<file path="src/rtl/pc_fetch_pkg.sv">
// Shared types and defaults for the PC / instruction-fetch slice.
package pc_fetch_pkg;

    typedef enum logic [1:0] {S_REQ, S_WAIT, S_OUT, S_HALT} fetch_state_t;

    typedef logic [31:0] word_t;

    localparam word_t       RESET_PC_DEFAULT = 32'h0000_0000;
    localparam int unsigned PC_STEP_DEFAULT  = 4;

endpackage

</file>
<file path="src/rtl/pc_register.sv">
// Program counter register with async active-low reset and word alignment.
// With PC_FETCH_MISALIGN_CHECK_EN a misaligned load is flagged and suppressed.
module pc_register
    import pc_fetch_pkg::*;
#(
    parameter word_t RESET_PC = RESET_PC_DEFAULT
) (
    input  logic  clk,
    input  logic  rstN,
    input  logic  load,
    input  word_t d,
    output word_t q
`ifdef PC_FETCH_MISALIGN_CHECK_EN
    ,
    output logic  misaligned
`endif
);

    logic  do_load;
    word_t d_aligned;

    // Low bits are forced to zero; with the check enabled they are already zero when a load happens.
    assign d_aligned = d & 32'hFFFF_FFFC;

`ifdef PC_FETCH_MISALIGN_CHECK_EN
    assign misaligned = load && (d[1:0] != 2'b00);
    assign do_load    = load && !misaligned;
`else
    assign do_load    = load;
`endif

    always_ff @(posedge clk or negedge rstN) begin
        if (!rstN)        q <= RESET_PC;
        else if (do_load) q <= d_aligned;
    end

endmodule

</file>
<file path="src/rtl/pc_fetch_unit.sv">
// PC owner and single-outstanding instruction fetcher feeding decode over valid/ready.
// Optional misaligned-PC halt is enabled by PC_FETCH_MISALIGN_CHECK_EN.
module pc_fetch_unit
    import pc_fetch_pkg::*;
#(
    parameter word_t       RESET_PC = RESET_PC_DEFAULT,
    parameter int unsigned PC_STEP  = PC_STEP_DEFAULT
) (
    input  logic  clk,
    input  logic  rstN,
    input  word_t pcNext,
    input  logic  redirect,
    output word_t pcAdd,
    output logic  imemReq,
    output word_t imemAddr,
    input  logic  imemGnt,
    input  logic  imemRspValid,
    input  word_t imemRspData,
    output logic  instrValid,
    output word_t instr,
    output word_t instrPc,
    input  logic  instrReady
`ifdef PC_FETCH_MISALIGN_CHECK_EN
    ,
    output logic  misalignFault
`endif
);

    fetch_state_t state, state_n;
    logic         discard, discard_n;
    logic         pc_load;
    logic         latch_rsp;
    word_t        pc;
    logic         pc_bad;

    pc_register #(.RESET_PC(RESET_PC)) u_pc (
        .clk        (clk),
        .rstN       (rstN),
        .load       (pc_load),
        .d          (pcNext),
        .q          (pc)
`ifdef PC_FETCH_MISALIGN_CHECK_EN
        ,
        .misaligned (pc_bad)
`endif
    );

`ifndef PC_FETCH_MISALIGN_CHECK_EN
    assign pc_bad = 1'b0;
`endif

    assign pcAdd      = pc + word_t'(PC_STEP);
    assign imemAddr   = pc;
    assign imemReq    = (state == S_REQ);
    assign instrValid = (state == S_OUT);

    always_comb begin
        state_n   = state;
        discard_n = discard;
        pc_load   = 1'b0;
        latch_rsp = 1'b0;
        case (state)
            S_REQ: begin
                if (imemGnt) begin
                    state_n   = S_WAIT;
                    discard_n = redirect;
                end
            end
            S_WAIT: begin
                if (imemRspValid) begin
                    // A redirect arriving with the response kills it just like a pending discard.
                    latch_rsp = !(discard || redirect);
                    state_n   = latch_rsp ? S_OUT : S_REQ;
                    discard_n = 1'b0;
                end else if (redirect) begin
                    discard_n = 1'b1;
                end
            end
            S_OUT: begin
                if (redirect) begin
                    state_n = S_REQ;
                end else if (instrReady) begin
                    state_n = S_REQ;
                    pc_load = 1'b1;
                end
            end
            default: ;
        endcase
        if (redirect && state != S_HALT) pc_load = 1'b1;
        if (pc_bad) begin
            state_n   = S_HALT;
            latch_rsp = 1'b0;
        end
    end

    always_ff @(posedge clk or negedge rstN) begin
        if (!rstN) begin
            state   <= S_REQ;
            discard <= 1'b0;
            instr   <= '0;
            instrPc <= '0;
        end else begin
            state   <= state_n;
            discard <= discard_n;
            if (latch_rsp) begin
                instr   <= imemRspData;
                instrPc <= pc;
            end
        end
    end

`ifdef PC_FETCH_MISALIGN_CHECK_EN
    always_ff @(posedge clk or negedge rstN) begin
        if (!rstN)       misalignFault <= 1'b0;
        else if (pc_bad) misalignFault <= 1'b1;
    end
`endif

endmodule

</file>
<file path="config.mk">
export PLATFORM = ihp-sg13g2
export DESIGN_NAME = pc_fetch_unit
export DESIGN_NICKNAME = d
export VERILOG_FILES = /design/src/rtl/pc_fetch_pkg.sv /design/src/rtl/pc_register.sv /design/src/rtl/pc_fetch_unit.sv
export SDC_FILE = /design/constraint.sdc
export NUM_CORES = 1
export LEC_CHECK = 0
export BUFFER_PORTS_ARGS = -buffer_cell sg13g2_buf_2
export CORE_ASPECT_RATIO = 0.5
export CORE_MARGIN = 20
export CORE_UTILIZATION = 25
export CTS_CLUSTER_SIZE = 8
export DETAILED_ROUTE_END_ITERATION = 12
export PLACE_DENSITY = 0.44
export SETUP_SLACK_MARGIN = 0.02
export SYNTH_ARGS = -nofsm -noshare
export SYNTH_HDL_FRONTEND = slang
export SYNTH_SLANG_ARGS = --single-unit
export TNS_END_PERCENT = 5
</file>
<file path="constraint.sdc">
create_clock -name clk -period 1.4 [get_ports clk]
set_input_delay 0 -clock clk [delete_from_list [all_inputs] [get_ports clk]]
set_output_delay 0 -clock clk [all_outputs]
set_load 0.01 [all_outputs]
</file>
==> reports/results.ini, run 1 <==
[outcome]
outcome=complete, but fails checks
failed_checks=fanout limit, setup timing

[final_layout]
antennaDiodeCount=0
syn_to_final_growth_pct=54.8
fin_util=0.396
nets=718
drive_gt1_frac=0.397
fill_cells=1855

[pwr]
leakage_nw=1220
power.total_mw=12.2
ir_drop_v=0.00903
power_density_nw_per_um2=1030

[logic_synthesis]
synth.ff_latch_count=95
syn_inst=308
yosys_warnings=1
synth_top_area_share=0.608
yosysTopAreaCell=dfrbpq_1
synth_area_leaders=dfrbpq_1 61%, mux2_1 21%, xnor2_1 3.4%, xor2_1 2.1%, buf_8 1.8%
synth_area_um2=7660
yosysSeqAreaShare=0.608
ys_types=29
synth_area_per_cell_um2=24.9

[clock_network]
clkTransAtPathRegs_ns=0.03
root_buffer=buf_8
cts-buffers-inserted=17
h-tree-depth=4
clock_sinks=95
cts_tree=built
clk_latency_ns=0.29
cts_buffer_depth=2

[sta]
fmax_mhz=697
hold_violations=0
worst_slew_pin_slew_ns=0.320
final_max_slew_viol_count=0
period_minus_slack_ns=1.43
skew_ns=0.00304
rsz0062_at_grt=yes
fin_crit_sh=1.02
drv_fanout=1
fin_ws_ns=-0.0337
tns_ns=-0.0666
relSlewSlack=0.872
setup_violations=3

[setup_path]
r2r_setup_slack_ns=0.10
rr_worst_depth=5
startpoint=u_pc.q[12]
required_ns=1.40
r2r_start=state[0]
r2r-end=state[1]
worstSetupPathType=register to primary output
worst-path-max-fanout=5
endpoint_kind=primary output
crit_arrival_ns=1.43
worstSetupStartpointType=register

[global_routing]
use_metal2=0.173
track_usage=0.0582
grt.metal3_usage=0.0713
grt.overflow.total=0
grt_pass1_vias=3728
grt_max_degree=17
grt_busiest_layer=Metal2
antenna_found_initial=0
grt_first_pass_wirelength_um=30000
grtUsagemetal4=0

[route]
drt_pass1_iterations=4
route.detailed.drc=0
wl_per_cell_um=32.1
via_count=3400
finalWirelength_um=20800
dr.first_iter.drc_count=158
antenna_left=0
detail_route.vias_per_cell=5.26

[floorplanning]
die_w_um=287
dieArea_um2=47100
ios=200
start_util=0.256
rows=32
tap_cells=0
coreArea_um2=29900
die_h_um=164

[worst_hold_path]
min_from=instrReady
hp-class=primary input to register
whs_endpoint=u_pc.q[8]
whs_path_depth=4

[place]
io_buffers=191
gp_congestion=0.491
place_hpwl_um=16200

[job]
cap_viol_max_count=0

## cell families after synthesis
group / share of synthesized area
flip-flops: 0.608
multiplexers: 0.209
AND/OR/NAND/NOR: 0.0765
XOR/XNOR: 0.0550
buffers and inverters: 0.0372
AO/OA/AOI/OAI: 0.0140
other: 0.000948
## registers in the layout, indices dropped and copies added, names as in the netlist
| name | cells |
|---|---|
| instrPc | 30 |
| state | 2 |
| instr | 32 |
| u_pc.q | 30 |
| discard | 1 |
## stage by stage
step	worst slack [ns]	cell area, um2	hold slack, ns	cells
final	-0.0337	11900	0.168	647
after global routing	-0.139	11900	0.167	647
after CTS	-0.0185	11800	0.161	644
after detailed placement	0.159	9690	0.167	541
after global placement	0.162	9690	0.167	541
after floorplan	0.340	7690	0.0956	313
## Yosys cell counts, drive strengths merged
cell and n:
a21oi 3, a22oi 1, and2 2, and4 1, buf 19, dfrbpq 95, inv 6, mux2 88
nand2 13, nand2b 2, nand3 7, nand3b 1, nand4 10, nor2 8, nor2b 1, nor3 8
nor4 3, o21ai 7, or3 2, or4 1, tielo 1, xnor2 18, xor2 11
## repair_timing
item,in CTS,in global routing
cloned,0,0
hold buffers,69,0
endpoints found under the setup margin,22,23
pin swaps,12,15
setup buffers,16,3
resized for setup,12,15
hold endpoints to repair,69,0
## critical path, cell delays in order, from the launching register on
cell	delay, ns
dfrbpq_1	0.18
nand4_1	0.13
buf_2	0.12
buf_1	0.08
nor4_2	0.14
buf_2	0.14
nand4_1	0.14
xnor2_1	0.12
buf_2	0.09
## per-layer routing
layer | share of wire | wire (um) | vias to the layer above
Metal1 | - | - | 1830
Metal2 | 0.67 | 13900 | 1556
Metal3 | 0.32 | 6750 | 14
Metal4 | 0.0071 | 147 | 0
Metal5 | 0 | 0 | -
## power by group
part / internal (mW) / switching (mW)
clock: 1.71 / 0.821
combinational: 2.09 / 1.72
sequential: 5.39 / 0.483
total: 9.18 / 3.02
## cell type report
type	count	area, um2	share of cell area
clock inverter	1	5.44	0.000459
sequential	95	4660	0.394
clock buffer	17	749	0.0632
tie	6	43.5	0.00367
multi-input combinational	187	2770	0.234
timing repair buffer	335	3590	0.303
inverter	6	32.7	0.00276
## worst max-delay path by stage
stage	endpoint	slack (ns)	depth (start not counted)
finish	pcAdd[24]	-0.03	8
global route	pcAdd[24]	-0.14	8
CTS	pcAdd[21]	-0.02	8
detailed placement	pcAdd[30]	0.16	6
global placement	pcAdd[30]	0.16	6
floorplan	pcAdd[31]	0.34	4
## cell usage in the layout, fill, tap and decap left out, drive strengths merged
cell type	netlist	final
xnor2	18	18
nand3	7	7
nand2	13	13
nor2b	1	1
nor2	8	8
nand4	10	10
nor3	8	8
mux2	88	88
inv	6	7
buf	19	283
nand2b	2	2
or3	2	2
and2	2	2
or4	1	1
a21oi	3	3
dfrbpq	95	95
and4	1	1
o21ai	7	7
xor2	11	11
nor4	3	3
dlygate4sd3	0	69
tielo	1	6
a22oi	1	1
nand3b	1	1
No activity file was read; power rests on OpenSTA's default activity.
==> inputs of run 2 (changes only) <==
SETUP_SLACK_MARGIN = unset   (was 0.02)
==> reports/results.ini, run 2 (synthesis gave the netlist of run 1 again) <==
[outcome]
outcome=complete, but fails checks
failed_checks=fanout limit, setup timing

[pwr]
swShare=0.247
power_frac_comb=0.313
leakage_nw=1220
power_density_nw_per_um2=1030
power.share.sequential=0.479
cellInternalPower_mw=9.19
clock_power_share=0.208
p_switching_mw=3.02
ir_drop_v=0.0150

[clock_network]
cts_buffer_depth=2
clkTransAtPathRegs_ns=0.03
cts_tree=built
clock_sinks=95
root_buffer=buf_8
h-tree-depth=4
cts-buffers-inserted=17
clk_latency_ns=0.29

[setup_path]
critPathTopFamily=buffers and inverters
worst-path-max-fanout=7
path_buf_inv=9
crit_arrival_ns=1.43
critPathMostFrequentCell=buf_1
crit_slowest_cell=dfrbpq_2
endpoint_kind=primary output
required_ns=1.40
worstSetupPathType=register to primary output
cpPeakStageDelay_ns=0.19
rr_worst_depth=5
r2r_setup_slack_ns=0.07
cp_cell_sequence=nand4_1, buf_4, buf_1, buf_1, buf_1, buf_1, buf_1, buf_1, buf_2, xnor2_1, buf_2
worstSetupStartpointType=register
r2r-end=state[1]
r2r_start=state[0]

[worst_hold_path]
whs_endpoint=u_pc.q[6]
whs_path_depth=4
min_from=instrReady
hp-class=primary input to register

[final_layout]
syn_to_final_growth_pct=54.5
most-common-layout-cells=202 x buf_2, 89 x dfrbpq_1, 88 x mux2_1
reg.largest.list=instr (32), instrPc (30), u_pc.q (30)
largest_register_ffs=32
nets=720
layout_commonest_cell=buf_2
regMostFlops=instr
fin_area_um2=11800
antennaDiodeCount=0
drive_gt1_frac=0.385

[global_routing]
grt_pass1_vias=3684
grt_first_pass_wirelength_um=29800
antenna_found_initial=0
grt_max_degree=17
grt.overflow.total=0
track_usage=0.0577

[floorplanning]
die_h_um=164
dieArea_um2=47100
rows=32
coreArea_um2=29900
ios=200
start_util=0.256
die_w_um=287
tap_cells=0

[sta]
fmax_mhz=701
worst_slew_pin_slew_ns=0.327
setup_violations=1
final_max_slew_viol_count=0
rsz0062_at_grt=yes
drv_fanout=1
period_minus_slack_ns=1.43
fin_crit_sh=1.02
fin_ws_ns=-0.0268
relSlewSlack=0.869
hold_violations=0
skew_ns=0.00375

[route]
route.detailed.drc=0
detail_route.vias_per_cell=5.24
wl_per_cell_um=32.1
dr.first_iter.drc_count=157
via_count=3403
drt_pass1_iterations=4
antenna_left=0
finalWirelength_um=20900

[place]
placed_area_um2=9690
post-place-ws_ns=0.159
gp_congestion=0.491
place_hpwl_um=16200
io_buffers=191

[job]
cap_viol_max_count=0

## run 2: how the worst max path moves through the flow
stage,slack [ns],startpoint,cells after the start,end
after floorplan,0.34,u_pc.q[11],4,pcAdd[31]
after global placement,0.16,u_pc.q[13],6,pcAdd[30]
after detailed placement,0.16,u_pc.q[13],6,pcAdd[30]
after CTS,-0.09,u_pc.q[14],5,pcAdd[27]
after global routing,-0.12,u_pc.q[4],11,pcAdd[6]
final,-0.03,u_pc.q[2],11,pcAdd[6]
## run 2: through the flow
step           hold WS [ns]  power (mW)  std cells  utilization  setup TNS, ns
4_1_cts               0.161        12.3        630        0.388         -0.515
3_3_place_gp          0.167        9.54        541        0.324              0
5_1_grt               0.164        12.8        649        0.396         -0.949
3_5_place_dp          0.167        9.54        541        0.324              0
2_1_floorplan        0.0956        7.57        313            -              0
6_report              0.167        12.2        649        0.396        -0.0268
## run 2: timing repair
| item | CTS | global route |
|---|---|---|
| setup buffers | 2 | 19 |
| hold buffers | 69 | 0 |
| pin swaps | 7 | 17 |
| endpoints found under the hold margin | 69 | 0 |
| resized for setup | 8 | 12 |
| endpoints found under the setup margin | 19 | 20 |
## run 2: area by class of cell
class,count,area [um2]
fillers,1852,18100
flip-flops and latches,95,4660
repair buffers,337,3580
multi-input cells,187,2760
clock buffers,17,749
tie cells,6,43.5
inverters,6,32.7
clock inverters,1,5.44
## run 2: tightest hold or removal path, cell delays in order
cell and delay (ns):
buf_2 0.06, a21oi_1 0.09, a21oi_2 0.12, o21ai_1 0.12
## run 2: power groups by stage
stage | sequential, mW | clock [mW] | combinational, mW
global route | 5.96 | 2.70 | 4.14
detailed placement | 5.90 | 0 | 3.63
finish | 5.85 | 2.54 | 3.82
global placement | 5.89 | 0 | 3.65
CTS | 5.89 | 2.61 | 3.81
floorplan | 6.16 | 0 | 1.41
## run 2: layer usage
layer	global-route usage	wire length, um	vias up
Metal5	0	0	-
Metal4	0	39	0
Metal3	0.0706	6710	10
Metal2	0.172	14100	1556
Metal1	-	-	1837
==> inputs of run 3 (changes only) <==
CORE_MARGIN = unset   (was 20)
PLACE_DENSITY = unset   (was 0.44)
==> reports/results.ini, run 3 (synthesis gave the netlist of run 1 again) <==
[global_routing]
track_usage=0.0592
grt_max_degree=17
grt_pass1_vias=3588
grt.overflow.total=0
antenna_found_initial=0
grt_first_pass_wirelength_um=29800

[final_layout]
layout_commonest_cell=buf_2
regMostFlops=instr
fill_cells=1754
antennaDiodeCount=0
drive_gt1_frac=0.403
final-instance-count-excl-fill=637
most-common-layout-cells=200 x buf_2, 88 x mux2_1, 82 x dfrbpq_1
reg.largest.list=instr (32), instrPc (30), u_pc.q (30)
largest_register_ffs=32
syn_to_final_growth_pct=53.3
nets=708

[floorplanning]
die_h_um=159
coreArea_um2=29900
dieArea_um2=44800
ios=200
rows=32
die_w_um=282
start_util=0.256
tap_cells=0

[route]
antenna_left=0
via_count=3624
detail_route.vias_per_cell=5.69
route.detailed.drc=0
dr.first_iter.drc_count=274
wl_per_cell_um=32.6
drt_pass1_iterations=4
finalWirelength_um=20800

[clock_network]
clock_sinks=95
cts-buffers-inserted=17
cts_tree=built
clk_latency_ns=0.29
root_buffer=buf_8
cts_buffer_depth=2
clkTransAtPathRegs_ns=0.03
h-tree-depth=4

[place]
placedCellCount=535
gp_congestion=0.442
place_hpwl_um=15800
io_buffers=191

[worst_hold_path]
hp-class=primary input to register

[setup_path]
crit_slowest_cell=or4_1
path_buf_inv=2
cp_cell_sequence=nand4_1, buf_2, or4_1, nor3_2, xor2_1, buf_2
endpoint_kind=primary output
cpPeakStageDelay_ns=0.29
critPathMostFrequentCell=buf_2
required_ns=1.40
worstSetupStartpointType=register
critPathTopFamily=simple AND/OR/NAND/NOR gates
worstSetupPathType=register to primary output
worst-path-max-fanout=4
crit_arrival_ns=1.41

[sta]
hold_ws_ns=0.0762
fin_crit_sh=1.01
worst_slew_pin_slew_ns=0.241
drv_fanout=1
rsz0062_at_grt=yes
fmax_mhz=708
fin_ws_ns=-0.0116
skew_ns=0.00536
relSlewSlack=0.904
period_minus_slack_ns=1.41
setup_violations=1
final_max_slew_viol_count=0
hold_violations=0

[pwr]
power.total_mw=12.2
ir_drop_v=0.0219
power_density_nw_per_um2=1040
leakage_nw=1250

[outcome]
outcome=complete, but fails checks
failed_checks=fanout limit, setup timing

[job]
cap_viol_max_count=0

[run 3: cell types whose count changed in the layout (fill, tap and decap cells not counted), moves of 2 or more]
cell      before  now
buf_1         54   48
buf_2        202  200
buf_4          6    3
dfrbpq_1      89   82
dfrbpq_2       6   13
nand2_1       13   10
nand2_2        0    3
[run 3: final timing paths]
| path | end | cells past startpoint | slack (ns) | start |
|---|---|---|---|---|
| min | u_pc.q[6] | 5 | 0.08 | instrReady |
| max in group asynchronous | instrPc[9] | 4 | 0.56 | rstN |
| min reg2reg | instrPc[18] | 1 | 0.31 | instrPc[18] |
| min in group asynchronous | instrPc[20] | 2 | 0.31 | rstN |
| max | pcAdd[31] | 6 | -0.01 | u_pc.q[12] |
| max reg2reg | state[1] | 5 | 0.10 | state[0] |
[run 3: layer usage]
metal	wire length, um	vias up	global-route usage	part of all wire
Metal2	14100	1734	0.189	0.68
Metal3	5730	85	0.0609	0.28
Metal5	0	-	0	0
Metal1	-	1805	-	-
Metal4	903	0	0.00231	0.043
[run 3: worst register-to-register path, stage delays in order (launching register included)]
cell and delay (ns):
dfrbpq_1 0.19, nand2_2 0.08, nor3_2 0.09, dlygate4sd3_1 0.39, nand2b_1 0.07, dlygate4sd3_1 0.37
[run 3: where the power goes]
group / total, mW / switching (mW) / internal [mW]
Sequential: 5.96 / 0.557 / 5.41
Clock: 2.52 / 0.804 / 1.71
Combinational: 3.75 / 1.72 / 2.03
Total: 12.2 / 3.08 / 9.15
[run 3: metrics by stage]
stage / util / cell area, um2 / setup slack [ns] / setup TNS, ns
floorplan: - / 7690 / 0.340 / 0
global route: 0.393 / 11700 / -0.119 / -0.781
finish: 0.393 / 11700 / -0.0116 / -0.0116
CTS: 0.389 / 11600 / -0.00972 / -0.0179
detailed placement: 0.322 / 9630 / 0.141 / 0
global placement: 0.322 / 9630 / 0.174 / 0
[run 3: layout make-up]
| class | count | area (um2) | area share |
|---|---|---|---|
| Clock inverter | 1 | 5.44 | 0.000464 |
| Sequential cell | 95 | 4680 | 0.399 |
| Multi-Input combinational cell | 187 | 2780 | 0.237 |
| Timing Repair Buffer | 325 | 3450 | 0.294 |
| Inverter | 6 | 32.7 | 0.00278 |
| Clock buffer | 17 | 749 | 0.0638 |
| Tie cell | 6 | 43.5 | 0.00371 |
[run 3: repair_timing]
item	4_1_cts	5_1_grt
endpoints found under the setup margin	18	21
setup buffers	7	8
pin swaps	10	13
hold buffers	69	0
resized for setup	16	16
endpoints found under the hold margin	67	0
